File: src/rtl/apb_arch.svh
// ============================================================================
//  apb_arch.svh
//  Bus width definitions shared by the APB register slave slice.
//  Rev 1.0
// ============================================================================
`ifndef APB_ARCH_SVH
`define APB_ARCH_SVH
`default_nettype none

`define DATA_WIDTH 32
`define ADDR_WIDTH 32
`define STRB_SIZE  (`DATA_WIDTH/8)

`default_nettype wire
`endif

File: src/rtl/apb_pkg.sv
// ============================================================================
//  apb_pkg
//  FSM state encoding and wait-counter width for the APB register slave.
//  Rev 1.0
// ============================================================================
`default_nettype none

package apb_pkg;

    localparam int c_cnt_w = 4;

    typedef enum logic [0:0] {
        IDLE   = 1'b0,
        ACCESS = 1'b1
    } apb_state_e;

endpackage

`default_nettype wire

File: src/rtl/apb_reg_slave_if.sv
// ============================================================================
//  apb_reg_slave_if
//  APB bus bundle with master and slave views.
//  Rev 1.0
// ============================================================================
`include "apb_arch.svh"
`default_nettype none

interface apb_reg_slave_if #(
    parameter int ADDR_WIDTH = `ADDR_WIDTH,
    parameter int DATA_WIDTH = `DATA_WIDTH
);
    logic                    sel;
    logic                    enable;
    logic                    write;
    logic [DATA_WIDTH/8-1:0] strb;
    logic [ADDR_WIDTH-1:0]   addr;
    logic [DATA_WIDTH-1:0]   wdata;
    logic                    ready;
    logic                    slverr;
    logic [DATA_WIDTH-1:0]   rdata;

    modport master (
        output sel, enable, write, strb, addr, wdata,
        input  ready, slverr, rdata
    );

    modport slave (
        input  sel, enable, write, strb, addr, wdata,
        output ready, slverr, rdata
    );
endinterface

`default_nettype wire

File: src/rtl/apb_reg_file.sv
// ============================================================================
//  apb_reg_file
//  Byte-strobed register array; slot 0 has no storage and reads as zero.
//  Rev 1.0
// ============================================================================
`include "apb_arch.svh"
`default_nettype none

module apb_reg_file #(
    parameter int DATA_WIDTH = `DATA_WIDTH,
    parameter int NUM_REGS   = 16
) (
    input  logic                           clk,
    input  logic                           rst,
    input  logic                           i_wr_en,
    input  logic [$clog2(NUM_REGS)-1:0]    i_idx,
    input  logic [DATA_WIDTH/8-1:0]        i_strb,
    input  logic [DATA_WIDTH-1:0]          i_wdata,
    output logic [DATA_WIDTH-1:0]          o_rdata,
    output logic [NUM_REGS*DATA_WIDTH-1:0] o_regs
);
    localparam int c_idx_w  = $clog2(NUM_REGS);
    localparam int c_strb_w = DATA_WIDTH/8;

    logic [DATA_WIDTH-1:0] regs_q [1:NUM_REGS-1];
    logic [DATA_WIDTH-1:0] regs_d [1:NUM_REGS-1];

    always_comb begin
        regs_d  = regs_q;
        o_rdata = '0;
        for (int i = 1; i < NUM_REGS; i++) begin
            if (i_idx == c_idx_w'(i)) begin
                o_rdata = regs_q[i];
                if (i_wr_en) begin
                    for (int b = 0; b < c_strb_w; b++) begin
                        if (i_strb[b]) begin
                            regs_d[i][8*b +: 8] = i_wdata[8*b +: 8];
                        end
                    end
                end
            end
        end
    end

    always_ff @(posedge clk) begin
        for (int i = 1; i < NUM_REGS; i++) begin
            if (rst) begin
                regs_q[i] <= '0;
            end else begin
                regs_q[i] <= regs_d[i];
            end
        end
    end

    generate
        for (genvar g = 0; g < NUM_REGS; g++) begin : g_flat
            if (g == 0) begin : g_zero
                assign o_regs[0 +: DATA_WIDTH] = '0;
            end else begin : g_slot
                assign o_regs[g*DATA_WIDTH +: DATA_WIDTH] = regs_q[g];
            end
        end
    endgenerate

endmodule

`default_nettype wire

File: src/rtl/apb_reg_slave.sv
// ============================================================================
//  apb_reg_slave
//  APB slave with programmable wait states over a strobed register window;
//  register 0 returns a live status word.
//  Rev 1.0
// ============================================================================
`include "apb_arch.svh"
`default_nettype none

module apb_reg_slave
    import apb_pkg::*;
#(
    parameter int                    DATA_WIDTH  = `DATA_WIDTH,
    parameter int                    ADDR_WIDTH  = `ADDR_WIDTH,
    parameter int                    NUM_REGS    = 16,
    parameter int                    WAIT_STATES = 0,
    parameter logic [ADDR_WIDTH-1:0] BASE_ADDR   = '0
) (
    input  logic                           clk,
    input  logic                           rst,
    apb_reg_slave_if.slave                 bus,
    input  logic [DATA_WIDTH-1:0]          status_in,
    output logic [NUM_REGS*DATA_WIDTH-1:0] reg_q
);
    localparam int                    c_idx_w     = $clog2(NUM_REGS);
    localparam logic [ADDR_WIDTH-1:0] c_win_bytes = ADDR_WIDTH'(4*NUM_REGS);

    apb_state_e         state_q, state_d;
    logic [c_cnt_w-1:0] cnt_q, cnt_d;

    logic [ADDR_WIDTH-1:0] w_offset;
    logic                  w_in_range;
    logic [c_idx_w-1:0]    w_idx;
    logic                  w_idx_zero;
    logic                  w_ready;
    logic                  w_wr_en;
    logic [DATA_WIDTH-1:0] w_rf_rdata;

    assign w_offset   = bus.addr - BASE_ADDR;
    assign w_in_range = (bus.addr >= BASE_ADDR) && (w_offset < c_win_bytes);
    assign w_idx      = w_offset[c_idx_w+1:2];
    assign w_idx_zero = (w_idx == '0);

    // Gated by rst so a transfer caught mid-flight by reset never completes.
    assign w_ready = !rst && (state_q == ACCESS) && bus.sel && bus.enable
                     && (cnt_q == '0);
    assign w_wr_en = w_ready && bus.write && w_in_range && !w_idx_zero;

    assign bus.ready  = w_ready;
    assign bus.slverr = w_ready && (!w_in_range || (bus.write && w_idx_zero));
    assign bus.rdata  = (w_ready && !bus.write && w_in_range)
                        ? (w_idx_zero ? status_in : w_rf_rdata)
                        : '0;

    always_comb begin
        state_d = state_q;
        cnt_d   = cnt_q;
        case (state_q)
            IDLE: begin
                if (bus.sel && !bus.enable) begin
                    state_d = ACCESS;
                    cnt_d   = c_cnt_w'(WAIT_STATES);
                end
            end
            ACCESS: begin
                if (!bus.sel) begin
                    state_d = IDLE;
                    cnt_d   = '0;
                end else if (bus.enable) begin
                    if (cnt_q != '0) begin
                        cnt_d = cnt_q - c_cnt_w'(1);
                    end else begin
                        state_d = IDLE;
                    end
                end
            end
            default: begin
                state_d = IDLE;
                cnt_d   = '0;
            end
        endcase
    end

    always_ff @(posedge clk) begin
        if (rst) begin
            state_q <= IDLE;
            cnt_q   <= '0;
        end else begin
            state_q <= state_d;
            cnt_q   <= cnt_d;
        end
    end

    apb_reg_file #(
        .DATA_WIDTH (DATA_WIDTH),
        .NUM_REGS   (NUM_REGS)
    ) u_reg_file (
        .clk     (clk),
        .rst     (rst),
        .i_wr_en (w_wr_en),
        .i_idx   (w_idx),
        .i_strb  (bus.strb),
        .i_wdata (bus.wdata),
        .o_rdata (w_rf_rdata),
        .o_regs  (reg_q)
    );

endmodule

`default_nettype wire

File: src/flat_wrapper.sv
// flat-port wrapper written by rule: the top's interface ports become plain ports
module apb_reg_slave_flat import apb_pkg::*;
#(
    parameter int                    DATA_WIDTH  = `DATA_WIDTH,
    parameter int                    ADDR_WIDTH  = `ADDR_WIDTH,
    parameter int                    NUM_REGS    = 16,
    parameter int                    WAIT_STATES = 0,
    parameter logic [ADDR_WIDTH-1:0] BASE_ADDR   = '0
)
  (clk, rst, status_in, reg_q, bus_sel, bus_enable, bus_write, bus_strb, bus_addr, bus_wdata, bus_ready, bus_slverr, bus_rdata);
  apb_reg_slave_if #(.ADDR_WIDTH(ADDR_WIDTH), .DATA_WIDTH(DATA_WIDTH)) bus_i ();
  input  logic clk;
  input  logic rst;
  input  logic [DATA_WIDTH-1:0] status_in;
  output logic [NUM_REGS*DATA_WIDTH-1:0] reg_q;
  input wire logic [$bits(bus_i.sel)-1:0] bus_sel;
  input wire logic [$bits(bus_i.enable)-1:0] bus_enable;
  input wire logic [$bits(bus_i.write)-1:0] bus_write;
  input wire logic [$bits(bus_i.strb)-1:0] bus_strb;
  input wire logic [$bits(bus_i.addr)-1:0] bus_addr;
  input wire logic [$bits(bus_i.wdata)-1:0] bus_wdata;
  output wire logic [$bits(bus_i.ready)-1:0] bus_ready;
  output wire logic [$bits(bus_i.slverr)-1:0] bus_slverr;
  output wire logic [$bits(bus_i.rdata)-1:0] bus_rdata;
  assign bus_i.sel = bus_sel;
  assign bus_i.enable = bus_enable;
  assign bus_i.write = bus_write;
  assign bus_i.strb = bus_strb;
  assign bus_i.addr = bus_addr;
  assign bus_i.wdata = bus_wdata;
  assign bus_ready = bus_i.ready;
  assign bus_slverr = bus_i.slverr;
  assign bus_rdata = bus_i.rdata;
  apb_reg_slave #(.DATA_WIDTH(DATA_WIDTH), .ADDR_WIDTH(ADDR_WIDTH), .NUM_REGS(NUM_REGS), .WAIT_STATES(WAIT_STATES), .BASE_ADDR(BASE_ADDR)) u_core (.clk(clk), .rst(rst), .bus(bus_i), .status_in(status_in), .reg_q(reg_q));
endmodule
File: config.mk
export PLATFORM = asap7
export DESIGN_NAME = apb_reg_slave_flat
export DESIGN_NICKNAME = d
export VERILOG_FILES = /design/src/rtl/apb_pkg.sv /design/src/rtl/apb_reg_slave_if.sv /design/src/rtl/apb_reg_file.sv /design/src/rtl/apb_reg_slave.sv /design/src/flat_wrapper.sv
export VERILOG_INCLUDE_DIRS = /design/src /design/src/rtl
export SDC_FILE = /design/constraint.sdc
export NUM_CORES = 1
export LEC_CHECK = 0
export ABC_CLOCK_PERIOD_IN_PS = 580
export BUFFER_PORTS_ARGS = -buffer_cell BUFx2_ASAP7_75t_R
export CORE_UTILIZATION = 55
export CORNER = BC
export CTS_CLUSTER_DIAMETER = 25
export DETAILED_ROUTE_END_ITERATION = 8
export GPL_ROUTABILITY_DRIVEN = 1
export PLACE_DENSITY = 0.81
export SLEW_MARGIN = 20
export SYNTH_ARGS = -nofsm -noshare
export SYNTH_HDL_FRONTEND = slang
export SYNTH_SLANG_ARGS = --single-unit
File: constraint.sdc
# times in ps, capacitances in fF
create_clock -name clk -period 580 [get_ports clk]
set_input_delay 116 -clock clk [delete_from_list [all_inputs] [get_ports clk]]
set_output_delay 116 -clock clk [all_outputs]
set_load 0.5 [all_outputs]
File: asap7_excerpts/config.mk
# Excerpt of asap7/config.mk
# A value set with ?= is a default, which the design's own settings replace.
export DONT_USE_CELLS          = *x1p*_ASAP7* *xp*_ASAP7*
export DONT_USE_CELLS          += SDF* ICG*
export MIN_ROUTING_LAYER       ?= M2
export MIN_CLK_ROUTING_LAYER   ?= M4
export MAX_ROUTING_LAYER       ?= M7
File: asap7_excerpts/tech.lef
# Excerpt of asap7/lef/asap7_tech_1x_201209.lef
LAYER M1
  TYPE ROUTING ;
  DIRECTION VERTICAL ;
  PITCH 0.036 ;
  WIDTH 0.018 ;
END M1
LAYER M2
  TYPE ROUTING ;
  DIRECTION HORIZONTAL ;
  WIDTH 0.018 ;
  PITCH 0.045 0.036 ;
END M2
LAYER M3
  TYPE ROUTING ;
  DIRECTION VERTICAL ;
  PITCH 0.036 ;
  WIDTH 0.018 ;
END M3
LAYER M4
  TYPE ROUTING ;
  DIRECTION HORIZONTAL ;
  PITCH 0.048 ;
  WIDTH 0.024 ;
END M4
LAYER M5
  TYPE ROUTING ;
  DIRECTION VERTICAL ;
  PITCH 0.048 ;
  WIDTH 0.024 ;
END M5
LAYER M6
  TYPE ROUTING ;
  DIRECTION HORIZONTAL ;
  PITCH 0.064 ;
  WIDTH 0.032 ;
END M6
LAYER M7
  TYPE ROUTING ;
  DIRECTION VERTICAL ;
  PITCH 0.064 ;
  WIDTH 0.032 ;
  TYPE ROUTING ;
  DIRECTION VERTICAL ;
END M7
# Excerpt of asap7/lef/asap7sc7p5t_28_R_1x_220121a.lef
SITE asap7sc7p5t
  CLASS CORE ;
  SIZE 0.054 BY 0.270 ;
END asap7sc7p5t
File: asap7_excerpts/setRC.tcl
# Excerpt of asap7/setRC.tcl
# kohm/um and fF/um, for estimates until the routed wires are extracted.
set_layer_rc -layer M2 -resistance 4.62311E-02 -capacitance 1.84542E-01
set_layer_rc -layer M3 -resistance 3.63251E-02 -capacitance 1.53955E-01
set_layer_rc -layer M4 -resistance 2.03083E-02 -capacitance 1.89434E-01
set_layer_rc -layer M5 -resistance 1.93005E-02 -capacitance 1.71593E-01
set_layer_rc -layer M6 -resistance 1.18619E-02 -capacitance 1.76146E-01
set_layer_rc -layer M7 -resistance 1.25311E-02 -capacitance 1.47030E-01
set_wire_rc -signal -resistance 3.23151E-02 -capacitance 1.73323E-01
set_wire_rc -clock -resistance 5.13971E-02 -capacitance 1.44549E-01
File: asap7_excerpts/cells.lib
/* An excerpt, not the whole library; the values are those that the flow read. It holds, for a
   selection of cell families, the type with the most instances after synthesis (run 1). Some cells
   of the worst setup path after synthesis (run 1) are included. Delay tables are given for some
   arcs of that path. Further tables are examples, with their first few index points only. All files
   have the units and conditions of the first. Everything else is left out. */
/* asap7/lib/NLDM/asap7sc7p5t_INVBUF_RVT_FF_nldm_220122.lib.gz */
library (asap7sc7p5t_INVBUF_RVT_FF_nldm_211120) {
  delay_model : table_lookup;
  capacitive_load_unit (1,ff);
  leakage_power_unit : "1pW";
  time_unit : "1ps";
  voltage_unit : "1V";
  nom_temperature : 0;
  nom_voltage : 0.77;
  operating_conditions (PVT_0P77V_0C) {
    process : 1;
    temperature : 0;
    voltage : 0.77;
  }
  lu_table_template (delay_template_7x7_x1) {
    variable_1 : input_net_transition;
    variable_2 : total_output_net_capacitance;
  }
  cell (BUFx3_ASAP7_75t_R) {
    area : 0.08748;
    pin (Y) {
      direction : output;
      function : "A";
      max_capacitance : 92.16;
      timing () {
        related_pin : "A";
        timing_sense : positive_unate;
        timing_type : combinational;
        cell_fall (delay_template_7x7_x1) {
          index_1 ("5, 10, 20, 40, 80, 160, 320");
          index_2 ("1.44, 2.88, 5.76, 11.52, 23.04, 46.08, 92.16");
          values ( \
            "12.1753, 13.7857, 16.5021, 21.2998, 30.376, 48.2728, 83.9723", \
            "13.7892, 15.4008, 18.1104, 22.91, 31.9999, 49.9048, 85.5989", \
            "16.8735, 18.4813, 21.196, 26.0084, 35.091, 52.977, 88.6855", \
            "21.4569, 23.1935, 26.0286, 30.9357, 40.0614, 57.9568, 93.6266", \
            "27.9178, 29.7985, 32.795, 37.8172, 47.0131, 64.9496, 100.498", \
            "36.7644, 38.8452, 42.1467, 47.4446, 56.6964, 74.5096, 110.114", \
            "49.6091, 51.953, 55.6697, 61.3955, 71.0156, 88.8578, 124.479" \
          );
        }
      }
    }
    pin (A) {
      direction : input;
      capacitance : 0.693513;
    }
  }
  cell (INVx1_ASAP7_75t_R) {
    area : 0.04374;
    leakage_power () {
      value : 32.6162;
    }
    pin (Y) {
      direction : output;
      function : "!A";
      max_capacitance : 46.08;
    }
    pin (A) {
      direction : input;
      capacitance : 0.683716;
    }
  }
}
/* asap7/lib/NLDM/asap7sc7p5t_OA_RVT_FF_nldm_211120.lib.gz */
library (asap7sc7p5t_OA_RVT_FF_nldm_211120) {
  power_lut_template (power_template_7x7_x1) {
    variable_1 : input_transition_time;
    variable_2 : total_output_net_capacitance;
  }
  cell (OA211x2_ASAP7_75t_R) {
    area : 0.11664;
    leakage_power () {
      value : 109.87;
    }
    pin (Y) {
      direction : output;
      function : "(A1 * B * C) + (A2 * B * C)";
      max_capacitance : 92.16;
      internal_power () {
        related_pin : "C";
        when : "(!A1 * A2 * B)";
        rise_power (power_template_7x7_x1) {
          index_1 ("5, 10");
          index_2 ("1.44, 2.88");
          values ( \
            "0.241871, 0.248194", \
            "0.239628, 0.245737" \
          );
        }
      }
    }
    pin (A1) {
      direction : input;
      capacitance : 0.541166;
    }
    pin (A2) {
      direction : input;
      capacitance : 0.570419;
    }
    pin (B) {
      direction : input;
      capacitance : 0.437017;
    }
    pin (C) {
      direction : input;
      capacitance : 0.447261;
    }
  }
}
/* asap7/lib/NLDM/asap7sc7p5t_SIMPLE_RVT_FF_nldm_211120.lib.gz */
library (asap7sc7p5t_SIMPLE_RVT_FF_nldm_250407) {
  lu_table_template (delay_template_7x7) {
    variable_1 : input_net_transition;
    variable_2 : total_output_net_capacitance;
  }
  power_lut_template (power_template_7x7) {
    variable_1 : input_transition_time;
    variable_2 : total_output_net_capacitance;
  }
  cell (NAND2x1_ASAP7_75t_R) {
    area : 0.08748;
    cell_leakage_power : 73.0228;
    leakage_power () {
      value : 73.0228;
    }
    pin (Y) {
      direction : output;
      function : "(!A) + (!B)";
      max_capacitance : 46.08;
      internal_power () {
        related_pin : "B";
        rise_power (power_template_7x7) {
          index_1 ("5, 10, 20");
          index_2 ("0.72, 1.44, 2.88");
          values ( \
            "0.258992, 0.283162, 0.305277", \
            "0.236216, 0.257186, 0.281577", \
            "0.228164, 0.240709, 0.257539" \
          );
        }
      }
    }
    pin (A) {
      direction : input;
      capacitance : 1.07898;
    }
    pin (B) {
      direction : input;
      capacitance : 1.08055;
    }
  }
  cell (OR5x1_ASAP7_75t_R) {
    area : 0.11664;
    pin (Y) {
      direction : output;
      function : "(A) + (B) + (C) + (D) + (E)";
      max_capacitance : 46.08;
      timing () {
        related_pin : "E";
        timing_sense : positive_unate;
        timing_type : combinational;
        cell_fall (delay_template_7x7) {
          index_1 ("5, 10, 20, 40, 80, 160, 320");
          index_2 ("0.72, 1.44, 2.88, 5.76, 11.52, 23.04, 46.08");
          values ( \
            "31.5083, 34.6834, 39.835, 48.3359, 63.0679, 90.3514, 143.77", \
            "32.3439, 35.5111, 40.6736, 49.1681, 63.9006, 91.1815, 144.6", \
            "33.7983, 36.968, 42.1233, 50.6051, 65.3382, 92.6386, 146.06", \
            "36.176, 39.3605, 44.5211, 53.0345, 67.7755, 95.0875, 148.482", \
            "39.1863, 42.4702, 47.7857, 56.4203, 71.3412, 98.781, 152.188", \
            "43.464, 46.8916, 52.3713, 61.2829, 76.4368, 104.05, 157.606", \
            "50.9656, 54.6716, 60.5459, 69.905, 85.5438, 113.487, 167.243" \
          );
        }
      }
    }
    pin (A) {
      direction : input;
      capacitance : 0.56734;
    }
    pin (B) {
      direction : input;
      capacitance : 0.522478;
    }
    pin (C) {
      direction : input;
      capacitance : 0.520474;
    }
    pin (D) {
      direction : input;
      capacitance : 0.52088;
    }
    pin (E) {
      direction : input;
      capacitance : 0.561649;
    }
  }
}
* Word level (Yosys, flattened, before mapping)
Index checks and enable logic that the tools add are counted.
Storage, ports and cells: bits in registers 485, input bits 105, output and inout bits 546, logic and storage cells 192
Operators by class: add/sub/neg operators 1, order comparisons 1, eq/ne operators 18, multiplexer cells 27, bitwise gates (word level) 1, reduce and logical (&&, ||, !) cells 82
Operator list (number):
- 32-bit two-way mux | 17
- 3-bit AND reduction | 61
- 4-bit equality test (second input constant) | 8
- 32-bit by 7-bit < comparator with 1-bit output (second input constant) | 1
- 4-bit by 3-bit equality test with 1-bit output (second input constant) | 4
- 4-bit two-way mux | 4
- 1-bit logical AND | 12
- 4-bit by 2-bit equality test with 1-bit output (second input constant) | 2
- 4-bit logical NOT | 2
- 4-bit case mux with 2 select lines | 1
- 3-bit inequality test (second input constant) | 2
- 1-bit logical NOT | 5
- 4-bit by 1-bit equality test with 1-bit output (second input constant) | 1
- 1-bit two-way mux | 4
- 4-bit nonzero test | 1
- 4-bit by 1-bit subtractor with 4-bit output (second input constant) | 1
- 2-bit by 1-bit inequality test with 1-bit output (second input constant) | 1
- 1-bit case mux with 2 select lines | 1
- 1-bit logical OR | 1
- 1-bit inverter | 1

* Depth between registers and ports, before layout
Gate-level depths: netlist (run 1).
depth after elaboration 18, depth in mapped cells 10, gate-level depth less buffers 6

* Cells and area by module
From an unflattened synthesis (run 1), not the netlist that was laid out.
Second synthesis, totals: cell total of the unflattened synthesis 3031, area total of the unflattened synthesis 370.609 µm²
Modules (own cells, without submodules):
- apb_reg_file | instances 1, cells each 2875, area each 354.207 µm², seq. area each 139.968 µm²
- apb_reg_slave | instances 1, cells each 156, area each 16.402 µm², seq. area each 1.458 µm²

* Worst setup path before layout (run 1)
OpenSTA, ideal clock, no wires.
path kind input port to output port, start input bus_addr[30], end output bus_rdata[1], arrival 314.0 ps, required time 464.0 ps, slack 150.0 ps, cell stages on the path 9, path buffers 3, cells stage by stage OR4x1 OR5x1 OR5x1 BUFx6f BUFx12f OR3x1 BUFx3 AO221x1 AOI21x1
On the way: word-level cells in the longest chain between the ends 3
RTL lines:
- start: declaration | RTL line flat_wrapper.sv:20 | input wire logic [$bits(bus_i.addr)-1:0] bus_addr;
- 32-bit by 7-bit < comparator with 1-bit output | RTL line apb_reg_slave.sv:40 | assign w_in_range = (bus.addr >= BASE_ADDR) && (w_offset < c_win_bytes);
- 1-bit logical AND | RTL line apb_reg_slave.sv:51 | assign bus.rdata = (w_ready && !bus.write && w_in_range)
- 32-bit two-way mux | RTL line apb_reg_slave.sv:52 | ? (w_idx_zero ? status_in : w_rf_rdata)
- end: declaration | RTL line flat_wrapper.sv:24 | output wire logic [$bits(bus_i.rdata)-1:0] bus_rdata;
No other way between the ends.

* Worst setup path in the final report (run 1)
start input bus_addr[2], end output bus_rdata[15]
On the way: word-level cells in the longest chain between the ends 18, elaborated cells between the ends (all ways) 35, classes of those cells order compare: 1; eq/ne: 15; mux: 17; reduce/logical: 2
RTL lines:
- 4-bit by 1-bit equality test with 1-bit output | RTL line apb_reg_file.sv:32 | if (i_idx == c_idx_w'(i)) begin
- 32-bit two-way mux (15 in series) | RTL line apb_reg_file.sv:32
- 32-bit two-way mux | RTL line apb_reg_slave.sv:52
- 32-bit two-way mux * | RTL line apb_reg_slave.sv:52
Every way passes the cells marked *; elsewhere a longest branch is shown, timed or not.

* Cells and area after synthesis (run 1), for the excerpt's cell types
Cells by type:
- OA211x2 | number 513, area 59.836 µm²
- NAND2x1 | number 506, area 44.265 µm²
- INVx1 | number 491, area 21.476 µm²
- BUFx3 | number 8, area 0.700 µm²
- OR5x1 | number 6, area 0.700 µm²
- other types (30) | number 1445, area 255.573 µm²
- all cells | number 2969, area 382.550 µm²

* Slew, load and delay along the worst setup path after synthesis (run 1)
OpenSTA, ideal clock, no wires.
Start of the path: path kind input port to output port, input arrival 116.0 ps
Arcs:
- OR4x1 | pins D -> Y, edges fall -> fall, input transition 0.0 ps, fanout 1, load capacitance 0.56 fF, arc delay 24.0 ps, output arrival 140.0 ps
- OR5x1 | pins E -> Y, edges fall -> fall, input transition 9.1 ps, fanout 1, load capacitance 0.52 fF, arc delay 31.3 ps, output arrival 171.4 ps
- OR5x1 | pins D -> Y, edges fall -> fall, input transition 10.2 ps, fanout 1, load capacitance 1.33 fF, arc delay 34.7 ps, output arrival 206.0 ps
- BUFx6f | pins A -> Y, edges fall -> fall, input transition 14.7 ps, fanout 8, load capacitance 16.89 fF, arc delay 21.4 ps, output arrival 227.5 ps
- BUFx12f | pins A -> Y, edges fall -> fall, input transition 17.9 ps, fanout 10, load capacitance 6.50 fF, arc delay 16.5 ps, output arrival 243.9 ps
- OR3x1 | pins C -> Y, edges fall -> fall, input transition 7.1 ps, fanout 1, load capacitance 0.69 fF, arc delay 20.0 ps, output arrival 264.0 ps
- BUFx3 | pins A -> Y, edges fall -> fall, input transition 8.5 ps, fanout 5, load capacitance 5.04 fF, arc delay 16.9 ps, output arrival 280.9 ps
- AO221x1 | pins C -> Y, edges fall -> fall, input transition 11.6 ps, fanout 1, load capacitance 1.24 fF, arc delay 24.3 ps, output arrival 305.2 ps
- AOI21x1 | pins B -> Y, edges fall -> rise, input transition 11.6 ps, fanout 1, load capacitance 0.50 fF, arc delay 8.8 ps, output arrival 314.0 ps
End of the path: arrival 314.0 ps, required time 464.0 ps, slack 150.0 ps

==> results of run 1 <==
==> area by class of cell <==
cell class	instances	area, µm²
clock inverters	4	0.569
fillers	3647	282
clock buffers	39	9.97
multi-input cells	1633	177
well taps	243	7.09
tie cells	32	1.40
repair buffers	654	48.5
inverters	491	21.5
flip-flops and latches	485	141
==> per-layer routing <==
layer | up-vias | track usage
M1 | 10800 | -
M6 | 0 | 0
M2 | 16100 | 0.392
M4 | 443 | 0.0601
M5 | 2 | 0.0310
M7 | - | 0
M3 | 2796 | 0.291
==> flip-flops by register name, summed over array words and instances (netlist names) <==
name / count
u_core.cnt_q: 4
u_core.state_q: 1
u_core.u_reg_file.o_regs: 480
==> cells in the mapped netlist, drive strengths merged <==
library cell / number / area (µm²)
AND3: 7 / 0.612
AO211: 16 / 3.73
AOI22: 43 / 6.27
AOI211: 1 / 0.175
BUF: 359 / 43.0
OA222: 62 / 10.8
NOR2: 7 / 0.612
NAND3: 1 / 0.160
AND2: 5 / 0.496
INV: 491 / 21.5
OR4: 69 / 7.04
OA211: 513 / 59.8
DFFHQN: 485 / 141
OA22: 1 / 0.146
OA21: 79 / 8.06
AOI21: 33 / 3.85
OAI22: 1 / 0.146
AO31: 12 / 2.80
AND5: 17 / 1.98
AND4: 42 / 4.32
OR3: 118 / 10.3
NAND2: 506 / 44.3
AO221: 32 / 4.67
AOI221: 1 / 0.204
AO21: 42 / 3.67
TIELO: 1 / 0.0437
OR2: 18 / 1.57
OAI21: 1 / 0.117
OR5: 6 / 0.700
==> through the flow <==
step	std cells	hold slack (ps)	setup WS, ps
after floorplan	3000	34.4	150
after global placement	3538	36.9	60.4
after detailed placement	3538	36.1	56.6
after CTS	3581	37.2	57.4
after global routing	3581	38.5	41.9
final	3581	37.3	53.9
==> where the power goes <==
group          switching [mW]  total, mW  internal (mW)
Combinational           0.106      0.156         0.0503
Sequential           0.000357       1.26           1.26
Clock                   0.454      0.941          0.487
Total                   0.560       2.36           1.79
==> path summary, 6_finish.rpt <==
path         cells after the start                                         end                          from
max                              8                               bus_rdata[15]                   bus_addr[2]
min                              1                u_core.cnt_q[3]$_SDFFE_PP0P_  u_core.cnt_q[3]$_SDFFE_PP0P_
max reg2reg                      7  u_core.u_reg_file.o_regs[123]$_SDFFE_PP0P_  u_core.cnt_q[0]$_SDFFE_PP0P_
min reg2reg                      1                u_core.cnt_q[3]$_SDFFE_PP0P_  u_core.cnt_q[3]$_SDFFE_PP0P_
==> layout by cell type (no fill, tap or decap), types with 2 or more instances in the layout <==
cell      instances
AND3x1            7
TIELOx1          32
AO221x1          32
BUFx3            33
OA222x2          62
OR3x1           118
AO21x1           42
DFFHQNx1        485
AND4x1           39
OR5x1             5
INVx3             3
INVx1           490
BUFx2           620
BUFx12            8
AOI21x1          33
OA211x2         513
AOI22x1          43
OR4x1            69
OR2x2            18
BUFx8             3
AND4x2            3
AND2x2            4
BUFx16f          22
AND5x1           17
OA21x2           79
BUFx4f            2
NAND2x1         506
BUFx6f            5
AO211x2          16
AO31x2           12
NOR2x1            7
==> cells by family after synthesis <==
kind of cell,Yosys count,synth area share
compound gates,837,0.273
buf+inv,850,0.169
flops,485,0.370
other cells,1,0.000114
simple gates,796,0.188
==> worst max-delay path: cells and delay by family <==
family / cells / cell delay, ps
and+or+nand+nor: 1 / 93
AOI/OAI and AO/OA: 4 / 96
buffers and inverters: 3 / 91
==> flow_metrics.env, run 1 <==
export IMPL_final_hold_violation_count=0
export IMPL_root_buffer="BUFx8"
export IMPL_clock_sinks=485
export IMPL_seq_area_frac_synth=0.370
export IMPL_route_m4_wl_mm=1.76
export IMPL_place_gp_congestion=0.614
export IMPL_crit_path_cell_trace="BUFx2 -> INVx1 -> OR4x1 -> OA222x2 -> OA21x2 -> AO221x1 -> AOI21x1 -> BUFx2"
export IMPL_crit_required_ps=464
export IMPL_cts_hold_buffers=0
export IMPL_slowest_stage="OR4x1"
export IMPL_crit_path_start_kind="input port"
export IMPL_cpMostUsedCell="BUFx2"
export IMPL_tritoncts="built"
export IMPL_max_slew_margin_rel=0.189
export IMPL_post_route_cell_area_um2=407
export IMPL_ys_types=35
export IMPL_clockBufferDepth=3
export IMPL_powerDensity_mw_per_mm2=5780
export IMPL_dp_hpwl_mm=8.51
export IMPL_diodes=0
export IMPL_holdCritPathClass="reg2reg"
export IMPL_setup_tns_ps=0
export IMPL_clock_skew_ps=8.46
export IMPL_initial_core_util=0.555
export IMPL_grt_pass1_wl_mm=15.8
export IMPL_die_x_um=28.4
export IMPL_drc=0
export IMPL_vias=30200
export IMPL_nNetsFinal=3427
export IMPL_areaGrowthSynthToFinish_pct=6.42
export IMPL_drive_above_1_share=0.422
export IMPL_grt_usage=0.157
export IMPL_routed_via_density=8.43
export IMPL_maxSlewViolCount=0
export IMPL_max_vdd_ir_drop_mv=3.22
export IMPL_min_period_ps=526
export IMPL_grt_pass1_vias=26000
export IMPL_port_buffers=616
export IMPL_finalCritPeriodShare=0.907
export IMPL_setup_violations=0
export IMPL_fmax_mhz=1900
export IMPL_overflow=0
export IMPL_avgRoutedWirePerCell_um=3.11
export IMPL_m2_length_mm=4.11
export IMPL_yosysWarnings=1
export IMPL_io_pins=651
export IMPL_power_mw=2.36
export IMPL_ctsResizeCount=0
export IMPL_rows=97
export IMPL_wl_m3_mm=4.85
export IMPL_cts_made_buffers=25
export IMPL_design_die_area_um2=805
export IMPL_synth_area_um2=383
export IMPL_status="completed"
export IMPL_p_leak_nw=271
export IMPL_tightest_slew_ps=259
export IMPL_dpl_cell_area_um2=397
export IMPL_drt_iter0_drc=844
export IMPL_clkLatencyLatePin_ps=75
export IMPL_postCtsSetupRepairBufs=0
export IMPL_synthesis_instances=2969
export IMPL_crit_fanout=31
export IMPL_slowest_delay_ps=93
export IMPL_core_um2=689
export IMPL_first_pass_iters=5
export IMPL_rsz0062_at_grt="no"
export IMPL_synth_seq_cells=485
export IMPL_path_clk_slew_ps=17
export IMPL_die_h_um=28.4
export IMPL_wirelength_mm=11.1
export IMPL_crit_type="in2out"
export IMPL_post_route_util=0.591
export IMPL_crit_path_end_kind="output pin"
export IMPL_critPathArrivalTime_ps=410
export IMPL_cts_htree_levels=1
export IMPL_ant_nets=0
export IMPL_syn_area_per_cell_um2=0.129
export IMPL_rrSetupSlack_ps=272
export IMPL_grt_max_degree=145
export IMPL_drv_cap=0
(Power assumes the default switching activity.)
==> run 2, diff against run 1 <==
--- a/config.mk
+++ b/config.mk
@@ -8,12 +8,12 @@
 export LEC_CHECK = 0
 export ABC_CLOCK_PERIOD_IN_PS = 580
 export BUFFER_PORTS_ARGS = -buffer_cell BUFx2_ASAP7_75t_R
-export CORE_UTILIZATION = 55
+export CORE_UTILIZATION = 50
 export CORNER = BC
 export CTS_CLUSTER_DIAMETER = 25
 export DETAILED_ROUTE_END_ITERATION = 8
 export GPL_ROUTABILITY_DRIVEN = 1
-export PLACE_DENSITY = 0.81
+export PLACE_DENSITY = 0.75
 export SLEW_MARGIN = 20
 export SYNTH_ARGS = -nofsm -noshare
 export SYNTH_HDL_FRONTEND = slang
==> run 2 against run 1 <==
  * The run now ends with max-slew violations unresolved
  * Power increased by 3.2%
  * Flip-flop and latch count unchanged
  * Core utilization decreased by 5.2 points
  * Hold slack improved by 0.62 ps
  * Die area increased by 9.3%
  * Critical path depth unchanged
  * Sequential share of layout area decreased by 0.19 points
  * Combinational power about the same
  * Global-route usage decreased by 0.95 points
==> flow_metrics.env, run 2 (synthesis results as in run 1) <==
export IMPL_die_x_um=29.7
export IMPL_port_buffers=616
export IMPL_clockBufferDepth=3
export IMPL_vias=30500
export IMPL_areaGrowthSynthToFinish_pct=7.00
export IMPL_rsz0062_at_grt="no"
export IMPL_slowest_delay_ps=82
export IMPL_wirelength_mm=11.4
export IMPL_stdcell_count=3597
export IMPL_avgRoutedWirePerCell_um=3.18
export IMPL_crit_fanout=23
export IMPL_io_pins=651
export IMPL_violations="max-slew violations"
export IMPL_crit_type="in2out"
export IMPL_crit_required_ps=464
export IMPL_maxSlewViolCount=109
export IMPL_cpMostUsedCell="BUFx2"
export IMPL_initial_core_util=0.503
export IMPL_core_um2=760
export IMPL_path_clk_slew_ps=23
export IMPL_slowest_stage="OR4x1"
export IMPL_hold_path_depth=1
export IMPL_powerDensity_mw_per_mm2=5940
export IMPL_rr_worst_depth=7
export IMPL_routed_via_density=8.48
export IMPL_grt_pass1_vias=25900
export IMPL_drt_iter0_drc=1094
export IMPL_nNetsFinal=3428
export IMPL_p_leak_nw=273
export IMPL_ctsResizeCount=0
export IMPL_place_ws_ps=43.9
export IMPL_setup_tns_ps=0
export IMPL_min_period_ps=539
export IMPL_crit_path_end_kind="output pin"
export IMPL_largest_register_ffs=480
export IMPL_final_hold_violation_count=0
export IMPL_drc=0
export IMPL_clkLatencyLatePin_ps=76
export IMPL_tightest_slew_ps=498
export IMPL_tritoncts="built"
export IMPL_rows=102
export IMPL_postCtsSetupRepairBufs=0
export IMPL_first_pass_iters=6
export IMPL_diodes=0
export IMPL_overflow=0
export IMPL_grt_pass1_wl_mm=16.3
export IMPL_grt_usage=0.148
export IMPL_status="finished with violations"
export IMPL_nFillCells=4178
export IMPL_dp_hpwl_mm=8.70
export IMPL_finalCritPeriodShare=0.930
export IMPL_grt_max_degree=210
export IMPL_cts_htree_levels=1
export IMPL_root_buffer="BUFx8"
export IMPL_place_inst=3550
export IMPL_crit_path_start_kind="input port"
export IMPL_drv_cap=0
export IMPL_fin_ws_ps=40.8
export IMPL_clock_sinks=485
export IMPL_design_die_area_um2=880
export IMPL_max_vdd_ir_drop_mv=3.80
export IMPL_drive_above_1_share=0.422
export IMPL_critPathArrivalTime_ps=423
export IMPL_max_slew_margin_rel=-0.557
export IMPL_setup_violations=0
export IMPL_crit_path_cell_trace="BUFx2 -> INVx1 -> OR4x1 -> OA222x2 -> AO211x2 -> AO221x1 -> AOI21x1 -> BUFx2"
export IMPL_ant_nets=0
export IMPL_fmax_mhz=1850
export IMPL_final_cell_mix="617 x BUFx2, 513 x OA211x2, 506 x NAND2x1"
export IMPL_cts_hold_buffers=0
export IMPL_cts_made_buffers=25
export IMPL_holdCritPathClass="reg2reg"
export IMPL_die_h_um=29.7
export IMPL_clock_skew_ps=8.89
export IMPL_place_gp_congestion=0.602
export IMPL_mostFrequentLayoutCell="BUFx2"
## run 2: changes by cell type in the layout (fill, tap and decap cells not counted), moves of 2 or more
cell     delta
BUFx3       -2
BUFx16f     +2
INVx5       +3
INVx6       +2
BUFx2       -3
BUFx12      -6
BUFx24      +5
## run 2: worst paths after layout
kind	endpoint	from	slack, ps
worst max-delay path	bus_rdata[23]	bus_addr[3]	41
worst min register to register	u_core.cnt_q[3]$_SDFFE_PP0P_	u_core.cnt_q[3]$_SDFFE_PP0P_	38
worst min-delay path	u_core.cnt_q[3]$_SDFFE_PP0P_	u_core.cnt_q[3]$_SDFFE_PP0P_	38
worst max register to register	u_core.u_reg_file.o_regs[59]$_SDFFE_PP0P_	u_core.cnt_q[0]$_SDFFE_PP0P_	266
## run 2: worst max-delay path: cells and delay by family
kind / cells / cell delay (ps)
AO/OA/AOI/OAI: 4 / 106
buffers and inverters: 3 / 104
AND/OR/NAND/NOR: 1 / 82
## run 2: per-stage QoR
| step | hold slack [ps] | instance area, µm² | util | total power [mW] |
|---|---|---|---|---|
| floorplan | 34.4 | 384 | - | 1.43 |
| global placement | 36.7 | 397 | 0.522 | 1.46 |
| detailed placement | 36.1 | 397 | 0.522 | 1.46 |
| CTS | 37.1 | 409 | 0.538 | 2.43 |
| global route | 38.8 | 409 | 0.539 | 2.47 |
| finish | 37.9 | 409 | 0.539 | 2.43 |
## run 2: cell type report
type,instances,area [µm²],share of cell area
Clock buffer,35,10.5,0.0258
Clock inverter,10,1.21,0.00296
Inverter,491,21.5,0.0525
Multi-Input combinational cell,1633,177,0.432
Sequential cell,485,141,0.346
Tap cell,256,7.46,0.0182
Tie cell,32,1.40,0.00342
Timing Repair Buffer,655,49.1,0.120
## run 2: power by group
group          switching, mW  leakage, nW  total, mW  internal, mW
clock network          0.479         11.4       1.01         0.535
registers           0.000351         80.1       1.26          1.26
logic                  0.107          181      0.159        0.0519
total                  0.586          273       2.43          1.84
## run 2: metal layers
layer  wire (µm)  track usage  vias to the layer above
M1             -            -                    10800
M2          4470        0.370                    16700
M3          5070        0.276                     2543
M4          1490       0.0475                      432
M5           407       0.0322                        2
M6             1            0                        0
M7             0            0                        -
==> run 3, diff against run 2 <==
--- a/config.mk
+++ b/config.mk
@@ -6,14 +6,16 @@
 export SDC_FILE = /design/constraint.sdc
 export NUM_CORES = 1
 export LEC_CHECK = 0
+export ABC_AREA = 1
 export ABC_CLOCK_PERIOD_IN_PS = 580
 export BUFFER_PORTS_ARGS = -buffer_cell BUFx2_ASAP7_75t_R
 export CORE_UTILIZATION = 50
 export CORNER = BC
+export CTS_BUF_LIST = BUFx2_ASAP7_75t_R
 export CTS_CLUSTER_DIAMETER = 25
 export DETAILED_ROUTE_END_ITERATION = 8
 export GPL_ROUTABILITY_DRIVEN = 1
-export PLACE_DENSITY = 0.75
+export PLACE_DENSITY = 0.74
 export SLEW_MARGIN = 20
 export SYNTH_ARGS = -nofsm -noshare
 export SYNTH_HDL_FRONTEND = slang
==> run 3 against run 2 <==
  * The flow now finishes without violations
  * Clock-buffer cell count grew 107
  * Clock skew shrank 3.6 ps
  * Final cell count grew 22%
  * Via count rose by 19%
  * Largest power group unchanged
==> flow_metrics.env, run 3 <==
export IMPL_status="completed"
export IMPL_power_mw=2.31
export IMPL_post_synth_top_count_cell="AOI21x1"
export IMPL_cts_made_buffers=89
export IMPL_min_period_ps=526
export IMPL_r2r_end="u_core.u_reg_file.o_regs[109]$_SDFFE_PP0P_"
export IMPL_initial_core_util=0.506
export IMPL_grt_usage=0.149
export IMPL_crit_path_cell_trace="BUFx2 -> AND2x2 -> NAND2x2 -> BUFx6f -> OAI21x1 -> NOR3x1 -> NAND2x1 -> AOI21x1 -> AOI21x1 -> OAI21x1 -> AOI21x1 -> BUFx2"
export IMPL_final_cell_mix="757 x BUFx2, 577 x AOI21x1, 537 x OAI21x1"
export IMPL_first_pass_iters=4
export IMPL_areaGrowthSynthToFinish_pct=8.02
export IMPL_min_from="u_core.cnt_q[1]$_SDFFE_PP0P_"
export IMPL_mostFrequentLayoutCell="BUFx2"
export IMPL_drive_above_1_share=0.241
export IMPL_root_buffer="BUFx2"
export IMPL_ys_types=33
export IMPL_clock_skew_ps=5.29
export IMPL_yosysWarnings=1
export IMPL_max_vdd_ir_drop_mv=1.91
export IMPL_core_um2=939
export IMPL_cts_hold_buffers=0
export IMPL_m2_length_mm=5.10
export IMPL_r2r_start="u_core.cnt_q[2]$_SDFFE_PP0P_"
export IMPL_nNetsFinal=4147
export IMPL_synth_top_cell_by_area="DFFHQNx1"
export IMPL_slowest_delay_ps=35
export IMPL_fmax_mhz=1900
export IMPL_ctsResizeCount=0
export IMPL_tightest_slew_ps=222
export IMPL_place_gp_congestion=0.599
export IMPL_crit_type="in2out"
export IMPL_hold_end="u_core.cnt_q[1]$_SDFFE_PP0P_"
export IMPL_clkLatencyLatePin_ps=83
export IMPL_crit_required_ps=464
export IMPL_wirelength_mm=13.8
export IMPL_ant_nets=0
export IMPL_synthTopCellsByArea="DFFHQNx1 30%, NAND3x1 16%, AOI21x1 14%"
export IMPL_rr_worst_depth=10
export IMPL_setup_violations=0
export IMPL_diodes=0
export IMPL_largest_register_ffs=480
export IMPL_whs_ps=44.8
export IMPL_slowest_stage="OAI21x1"
export IMPL_crit_fanout=56
export IMPL_p_leak_nw=328
export IMPL_dp_hpwl_mm=10.1
export IMPL_hold_path_depth=1
export IMPL_io_pins=651
export IMPL_rows=113
export IMPL_finalCritPeriodShare=0.906
export IMPL_grt_pass1_vias=31100
export IMPL_cts_htree_levels=3
export IMPL_overflow=0
export IMPL_cpMostUsedCell="AOI21x1"
export IMPL_path_clk_slew_ps=18
export IMPL_stdcell_count=4391
export IMPL_multi_input_area_um2=268
export IMPL_final_seq_area_um2=141
export IMPL_synth_area_um2=475
export IMPL_holdCritPathClass="reg2reg"
export IMPL_max_slew_margin_rel=0.306
export IMPL_nFillCells=4879
export IMPL_wl_m3_mm=6.07
export IMPL_die_h_um=32.8
export IMPL_setup_tns_ps=0
export IMPL_clockBufferDepth=3
export IMPL_async_reset_ff_frac=0
export IMPL_postCtsSetupRepairBufs=0
export IMPL_route_m4_wl_mm=2.17
export IMPL_synth_top_area_frac=0.298
export IMPL_synth_seq_cells=485
export IMPL_powerDensity_mw_per_mm2=4510
export IMPL_syn_area_per_cell_um2=0.131
export IMPL_drc=0
export IMPL_critPathArrivalTime_ps=410
export IMPL_rsz0062_at_grt="no"
export IMPL_crit_path_start_kind="input port"
export IMPL_grt_max_degree=91
export IMPL_port_buffers=616
export IMPL_final_hold_violation_count=0
export IMPL_routed_via_density=8.26
export IMPL_crit_path_end_kind="output pin"
export IMPL_clock_sinks=485
export IMPL_tritoncts="built"
export IMPL_rrSetupSlack_ps=199
export IMPL_drv_cap=0
export IMPL_design_die_area_mm2=0.00108
export IMPL_synthTopCellsByCount="577 x AOI21x1, 537 x OAI21x1, 533 x INVx1"
export IMPL_synthFlopType="DFFHQNx1"
export IMPL_die_x_um=32.8
export IMPL_maxSlewViolCount=0
export IMPL_synthesis_instances=3618
export IMPL_vias=36300
export IMPL_drt_iter0_drc=522
export IMPL_place_inst=4228
export IMPL_avgRoutedWirePerCell_um=3.14
export IMPL_grt_pass1_wl_mm=19.7
export IMPL_seq_area_frac_synth=0.298
export IMPL_post_route_util=0.546
-- run 3: cell types whose count changed after synthesis, moves of 43 or more --
| cell | change |
|---|---|
| AND3x1 | +79 |
| AOI21x1 | +544 |
| AOI22x1 | -43 |
| BUFx2 | +63 |
| BUFx3 | +61 |
| BUFx6f | -61 |
| NAND2x1 | -432 |
| NAND3x1 | +483 |
| NOR2x1 | +119 |
| OA211x2 | -512 |
| OA222x2 | -62 |
| OAI21x1 | +536 |
| OR3x1 | -116 |
| OR4x1 | -62 |
-- run 3: critical path, delay by kind of cell --
kind | cells | cell delay, ps
AOI/OAI and AO/OA | 5 | 83
buffers and inverters | 3 | 62
and+or+nand+nor | 4 | 79
-- run 3: cell type report --
class | count | share of cell area
Tie cell | 32 | 0.00273
Multi-Input combinational cell | 2161 | 0.523
Inverter | 544 | 0.0473
Timing Repair Buffer | 729 | 0.113
Clock inverter | 15 | 0.00170
Sequential cell | 485 | 0.276
Clock buffer | 142 | 0.0202
Tap cell | 283 | 0.0161
-- run 3: how the worst max path moves through the flow --
stage | from | to | slack (ps) | depth (start not counted)
floorplan | bus_addr[4] | bus_rdata[27] | 190 | 12
global placement | bus_addr[2] | bus_rdata[23] | 78 | 10
detailed placement | bus_addr[2] | bus_rdata[23] | 75 | 10
CTS | bus_addr[2] | bus_rdata[23] | 75 | 10
global route | bus_addr[2] | bus_rdata[21] | 64 | 12
finish | bus_addr[2] | bus_rdata[21] | 54 | 12
-- run 3: report_power, final --
| part | internal (mW) | total (mW) | switching, mW |
|---|---|---|---|
| registers | 1.25 | 1.25 | 0.000792 |
| clock network | 0.324 | 0.823 | 0.499 |
| logic | 0.0507 | 0.236 | 0.185 |
-- run 3: cell families after synthesis --
| logic type | count (synthesis) | share of synthesized area |
|---|---|---|
| AO/OA/AOI/OAI | 1330 | 0.330 |
| buffers and inverters | 971 | 0.138 |
| AND/OR/NAND/NOR | 831 | 0.234 |
| flip-flops | 485 | 0.298 |
| other | 1 | 0.0000921 |
-- run 3: routing by layer --
layer / track usage / part of all wire / vias to the layer above
M7: 0 / 0.00044 / -
M6: 0.000688 / 0.00073 / 2
M5: 0.0292 / 0.031 / 12
M4: 0.0636 / 0.16 / 501
M3: 0.272 / 0.44 / 2982
M2: 0.368 / 0.37 / 19900
M1: - / - / 12800
-- run 3: per-stage QoR --
stage                     worst slack (ps)  cell area, µm²
after floorplan                        190             476
final                                 54.3             513
after global routing                  64.4             513
after global placement                78.4             500
after CTS                             74.9             511
after detailed placement              75.0             500
